`src/rtl/bcd_conv_arbiter.sv`:
```
// Time-shared 16-bit binary-to-BCD converter (shift-and-add-3, one bit per clock)
// serving two requesters through a round-robin arbiter.
module bcd_conv_arbiter #(
    parameter int WIDTH  = 16,
    parameter int DIGITS = 5
) (
    input  logic                  clk,
    input  logic                  rst,
    input  logic                  req0,
    input  logic [WIDTH-1:0]      data0,
    input  logic                  req1,
    input  logic [WIDTH-1:0]      data1,
    output logic                  gnt0,
    output logic                  gnt1,
    output logic                  busy,
    output logic [4*DIGITS-1:0]   bcd_out,
    output logic                  valid0,
    output logic                  valid1,
    output logic                  owner
);
    localparam int BW = 4 * DIGITS;
    localparam int RW = BW + WIDTH;
    localparam int CW = $clog2(WIDTH + 1);

    typedef enum logic {IDLE, SHIFT} state_t;

    state_t          state, state_nx;
    logic [RW-1:0]   work;
    logic [RW-1:0]   adj;
    logic [CW-1:0]   cnt;
    logic            last_grant;
    logic            pick;
    logic            accept;
    logic            last_iter;

    // Digit corrections are taken from the pre-shift value; no carry crosses a digit.
    genvar d;
    generate
        for (d = 0; d < DIGITS; d++) begin : g_digit
            assign adj[WIDTH+4*d +: 4] = (work[WIDTH+4*d +: 4] >= 4'd5) ?
                                         work[WIDTH+4*d +: 4] + 4'd3 :
                                         work[WIDTH+4*d +: 4];
        end
    endgenerate
    assign adj[WIDTH-1:0] = work[WIDTH-1:0];

    assign pick      = (req0 && req1) ? ~last_grant : req1;
    assign accept    = (state == IDLE) && (req0 || req1);
    assign last_iter = (cnt == CW'(WIDTH - 1));
    assign busy      = (state == SHIFT);

    always_comb begin
        state_nx = state;
        case (state)
            IDLE:    if (accept) state_nx = SHIFT;
            SHIFT:   if (last_iter) state_nx = IDLE;
            default: state_nx = IDLE;
        endcase
    end

    always_ff @(posedge clk) begin
        if (rst) begin
            state      <= IDLE;
            work       <= '0;
            cnt        <= '0;
            last_grant <= 1'b1;
            owner      <= 1'b0;
            gnt0       <= 1'b0;
            gnt1       <= 1'b0;
            valid0     <= 1'b0;
            valid1     <= 1'b0;
            bcd_out    <= '0;
        end else begin
            state  <= state_nx;
            gnt0   <= 1'b0;
            gnt1   <= 1'b0;
            valid0 <= 1'b0;
            valid1 <= 1'b0;
            if (accept) begin
                work       <= {{BW{1'b0}}, (pick ? data1 : data0)};
                owner      <= pick;
                last_grant <= pick;
                gnt0       <= ~pick;
                gnt1       <= pick;
                cnt        <= '0;
            end else if (state == SHIFT) begin
                work <= {adj[RW-2:0], 1'b0};
                cnt  <= cnt + 1'b1;
                // Upper digits of the post-shift register are the result.
                if (last_iter) begin
                    bcd_out <= adj[RW-2 -: BW];
                    valid0  <= ~owner;
                    valid1  <= owner;
                end
            end
        end
    end
endmodule

```
`config.mk`:
```
export PLATFORM = ihp-sg13g2
export DESIGN_NAME = bcd_conv_arbiter
export DESIGN_NICKNAME = d
export VERILOG_FILES = /design/src/rtl/bcd_conv_arbiter.sv
export SDC_FILE = /design/constraint.sdc
export NUM_CORES = 1
export LEC_CHECK = 0
export BUFFER_PORTS_ARGS = -buffer_cell sg13g2_buf_2
export CORE_ASPECT_RATIO = 0.8
export CORE_MARGIN = 30
export CORE_UTILIZATION = 30
export CTS_CLUSTER_DIAMETER = 60
export DETAILED_ROUTE_END_ITERATION = 10
export GPL_TIMING_DRIVEN = 0
export RECOVER_POWER = 100
export SYNTH_ARGS = -nofsm -noshare
export SYNTH_HDL_FRONTEND = slang
export SYNTH_SLANG_ARGS = --single-unit
```
`constraint.sdc`:
```
create_clock -name clk -period 1.4 [get_ports clk]
set_clock_uncertainty 0.2 [all_clocks]
set_input_delay 0.07 -clock clk [delete_from_list [all_inputs] [get_ports clk]]
set_output_delay 0.07 -clock clk [all_outputs]
set_load 0.05 [all_outputs]
```
## Word level (Yosys, flattened, before mapping)

Cells that the tools add are included.

- Bitwise operators: 6
- $add $sub $neg: 6
- Equality and inequality tests: 1
- Magnitude comparators: 5
- Reductions and logical operators: 8
- Multiplexer cells: 12

Operators by type and width:

| kind | count |
|---|---|
| 16-bit two-way mux | 3 |
| 4-bit by 3-bit >= comparator with 1-bit output (second input constant) | 5 |
| 4-bit by 2-bit adder with 4-bit output (second input constant) | 4 |
| 4-bit two-way mux | 4 |
| 1-bit NOT | 6 |
| 5-bit by 1-bit adder with 5-bit output (second input constant) | 1 |
| 5-bit by 4-bit equality test with 1-bit output (second input constant) | 1 |
| 2-bit OR reduction | 2 |
| 4-bit OR reduction | 1 |
| 3-bit by 2-bit adder with 3-bit output (second input constant) | 1 |
| 1-bit two-way mux | 3 |
| 3-bit two-way mux | 1 |
| 3-bit AND reduction | 1 |
| 1-bit logical AND | 2 |
| 1-bit one-hot mux with 2 select lines | 1 |
| 2-bit nonzero test | 1 |
| 1-bit logical OR | 1 |

- Output and inout port bits: 26
- Register bits after elaboration: 68
- Word-level logic and storage cells: 49
- Bits of input ports: 36

## Longest topological paths before layout

- Word-level depth: 4
- Mapped depth: 7
- Mapped depth without buffers: 4

## Least setup slack after synthesis

No wires, ideal clock.

- Path type: register -> register
- Start point: register state, in the netlist busy
- End point: register bcd_out[18]
- Cell stages (with the launch flop): 8
- Slack: 38 ps
- Setup time: 119 ps
- Arrival time: 1042 ps
- Path through: dfrbpq_1 buf_8 nand4_1 nor2b_2 buf_8 buf_16 nand3_1 nor2b_1

- Longest elaborated chain between the ends: 4

RTL lines:

| what | line | text |
|---|---|---|
| start: declaration | 27 | `state_t state, state_nx;` |
| start signal: assignment | 74 | `state <= state_nx;` |
| 1-bit NOT (no source line) | - |  |
| 1-bit logical AND | 48 | `assign accept = (state == IDLE) && (req0 \|\| req1);` |
| 1-bit NOT (no source line) | - |  |
| 3-bit AND reduction (no source line) (*) | - |  |
| end signal: assignment | 91 | `bcd_out <= adj[RW-2 -: BW];` |
| end: declaration | 16 | `output logic [4*DIGITS-1:0] bcd_out,` |

Every way passes the cells marked *; elsewhere a longest branch is shown, timed or not.
A chain may end at the register's enable or synchronous reset.

## Worst setup path after layout

- Start point: input rst
- End point: register work[30]

- Longest elaborated chain between the ends: 1

RTL lines:

| what | line | text |
|---|---|---|
| start: declaration | 8 | `input logic rst,` |
| 2-bit OR reduction (no source line) | - |  |
| end signal: assignment | 80 | `work <= {{BW{1'b0}}, (pick ? data1 : data0)};` |
| end signal: assignment | 87 | `work <= {adj[RW-2:0], 1'b0};` |
| end: declaration | 28 | `logic [RW-1:0] work;` |

No other way between the ends.

==> impl_metrics.json <==
{
  "rows": 33,
  "cts_root_buf": "buf_8",
  "place_ws_ns": -0.358,
  "path_max_fanout": 8,
  "cp_cell_sequence": "dlygate4sd3_1, buf_2, inv_1, o21ai_1, buf_2, buf_1, buf_1, a221oi_1",
  "ir_drop_mv": 7.14,
  "cap_violations": 0,
  "wl_per_cell_um": 27.7,
  "clkLatencyLatePin_ns": 0.29,
  "grt_max_degree": 17,
  "min_period_ns": 1.39,
  "end_kind": "register",
  "die_width_um": 218,
  "synthesis.instances": 347,
  "drtIter0Drc": 208,
  "finalNetCount": 600,
  "antenna_cells": 0,
  "ant_nets": 0,
  "drc": 0,
  "gp_congestion": 0.479,
  "critPathTopFamily": "buffers and inverters",
  "ys_seq_area_share_pct": 55.5,
  "track_usage_pct": 5.10,
  "worst-path-buf-inv": 6,
  "cts.sinks": 68,
  "violations": "fanout limit",
  "start_kind": "primary input",
  "critical_path_arrival_ns": 1.33,
  "p_leak_nw": 751,
  "wl_mm": 15.9,
  "yosysWarnings": 1,
  "cts_buffer_depth": 2,
  "final_cells": 574,
  "dp_hpwl_mm": 10.9,
  "cts_tree": "done",
  "cts_buffers": 17,
  "worstMarginPinSlew_ns": 0.255,
  "timing.max_slew.rel_slack_pct": 89.8,
  "dieHeight_um": 187,
  "dieArea_um2": 40700,
  "synth_area_per_cell_um2": 17.3,
  "whs_ns": 0.0190,
  "via_count": 3327,
  "status": "finished with violations",
  "first_global_vias": 3265,
  "yosys.area.top_type_share_pct": 55.5,
  "required_ns": 1.34,
  "max_stage_delay_ns": 0.37,
  "hp-class": "in -> reg",
  "synth_area_leaders": "dfrbpq_1, o21ai_1, a22oi_1",
  "finalCritPeriodShare_pct": 99.2,
  "routed_via_density": 5.80,
  "drive_above_1_share_pct": 14.5,
  "first_pass_iters": 4,
  "path_class": "in -> reg",
  "overflow": 0,
  "well_tap_count": 0,
  "wl_metal4_mm": 1.18,
  "clk_pin_slew_ns": 0.03,
  "drv_fanout": 1,
  "fmax_mhz": 720,
  "ys.flop_type": "dfrbpq_1",
  "start_util_pct": 30.5,
  "yosysTopAreaCell": "dfrbpq_1",
  "ioPinCount": 62,
  "drv_slew": 0,
  "ff2ff_setup_slack_ns": 0.05,
  "wl_metal3_mm": 6.17,
  "final_cell_area_um2": 8790,
  "port_buffers": 61,
  "place_area_um2": 7190,
  "total_power_mw": 5.55,
  "p_per_area_nw_per_um2": 631,
  "core_um2": 19700,
  "fill_cells": 1146,
  "grt_pass1_wl_mm": 23.1,
  "antenna_found_initial": 0,
  "ys_seq_elements": 68,
  "setup_viol": 0,
  "syn_area_um2": 6010,
  "htreeDepth": 4,
  "hold_viol_final": 0,
  "areaGrowthSynthToFinish_pct": 46.3,
  "dp_cells": 494,
  "slowest_stage": "dlygate4sd3_1",
  "setup_ws_ns": 0.0109,
  "yosysUniqueCellTypes": 26,
  "metal2_length_mm": 8.55
}
Yosys cell counts, types with 8 or more instances:
| cell type | n |
|---|---|
| and2_1 | 10 |
| inv_1 | 8 |
| nor2b_1 | 16 |
| a22oi_1 | 35 |
| dfrbpq_1 | 68 |
| nor2_1 | 41 |
| o21ai_1 | 45 |
| nand2_1 | 21 |
| a21oi_1 | 37 |
| buf_1 | 13 |
power by group:
part / total (mW) / internal, mW / switching (mW)
combinational: 0.353 / 0.165 / 0.188
sequential: 2.73 / 2.70 / 0.0329
clock: 2.46 / 1.73 / 0.730
final cells by class:
cell class | count | area [µm²] | area share, %
Tie cell | 68 | 494 | 5.61
Clock inverter | 12 | 65.3 | 0.743
Inverter | 9 | 50.8 | 0.578
Clock buffer | 17 | 749 | 8.52
Buffer | 21 | 250 | 2.85
Multi-Input combinational cell | 246 | 2350 | 26.7
Sequential cell | 68 | 3330 | 37.9
Timing Repair Buffer | 133 | 1500 | 17.1
layer usage:
metal / track usage, % / vias up / part of all wire, %
Metal1: - / 1658 / -
Metal2: 13.8 / 1495 / 54
Metal3: 7.20 / 174 / 39
Metal4: 0.241 / 0 / 7.4
Metal5: 0 / - / 0
registers in the layout, summed over array words and instances (netlist names):
signal      count
bcd_out        20
busy            1
cnt             5
gnt0            1
gnt1            1
last_grant      1
owner           1
valid0          1
valid1          1
work           36
metrics by stage:
stage | utilization, % | TNS (ns)
2_1_floorplan | - | 0
3_3_place_gp | 35.8 | 0
3_5_place_dp | 36.5 | -10.55
4_1_cts | 44.2 | 0
5_1_grt | 44.6 | -0.0212
6_report | 44.6 | 0
kinds of logic after synthesis:
kind of cell / count (synthesis) / share of synthesized area [%]
AO/OA/AOI/OAI: 127 / 21.0
AND/OR/NAND/NOR: 105 / 14.2
flip-flops: 68 / 55.5
buffers and inverters: 32 / 5.50
XOR/XNOR: 8 / 1.93
multiplexers: 6 / 1.81
other: 1 / 0.121
worst register-to-register path: stages, from the launching register on:
cell and delay (ns):
dfrbpq_2 0.21, buf_8 0.10, nand4_1 0.19, buf_2 0.13
nand2b_1 0.09, buf_2 0.09, buf_8 0.09, nor2_1 0.08
nor3_2 0.04
final timing paths:
kind,startpoint,endpoint,cells past startpoint
max reg2reg,busy,bcd_out[19],8
min,req0,work[4],4
max,rst,work[30],8
min reg2reg,owner,valid0,1
repair_timing:
item / in CTS / in global routing
endpoints found under the setup margin: 56 / 50
pin swaps: 1 / 2
gates resized for setup: 19 / 12
cloned: 0 / 0
hold buffers: 37 / 0
setup buffers: 4 / 13
endpoints found under the hold margin: 27 / 0
cell usage in the layout (no fill, tap or decap), drive strengths merged:
cell         instances
nand3                6
a21o                 5
nor3                 6
nand2               21
buf                134
inv                 21
mux2                 6
a22oi               35
nand2b               3
a221oi               5
nor2                41
xnor2                2
and2                10
nand4                1
dfrbpq              68
tiehi               68
nor2b               17
o21ai               45
a21oi               37
dlygate4sd3         37
xor2                 6
Power figures use the tool's default switching activity.
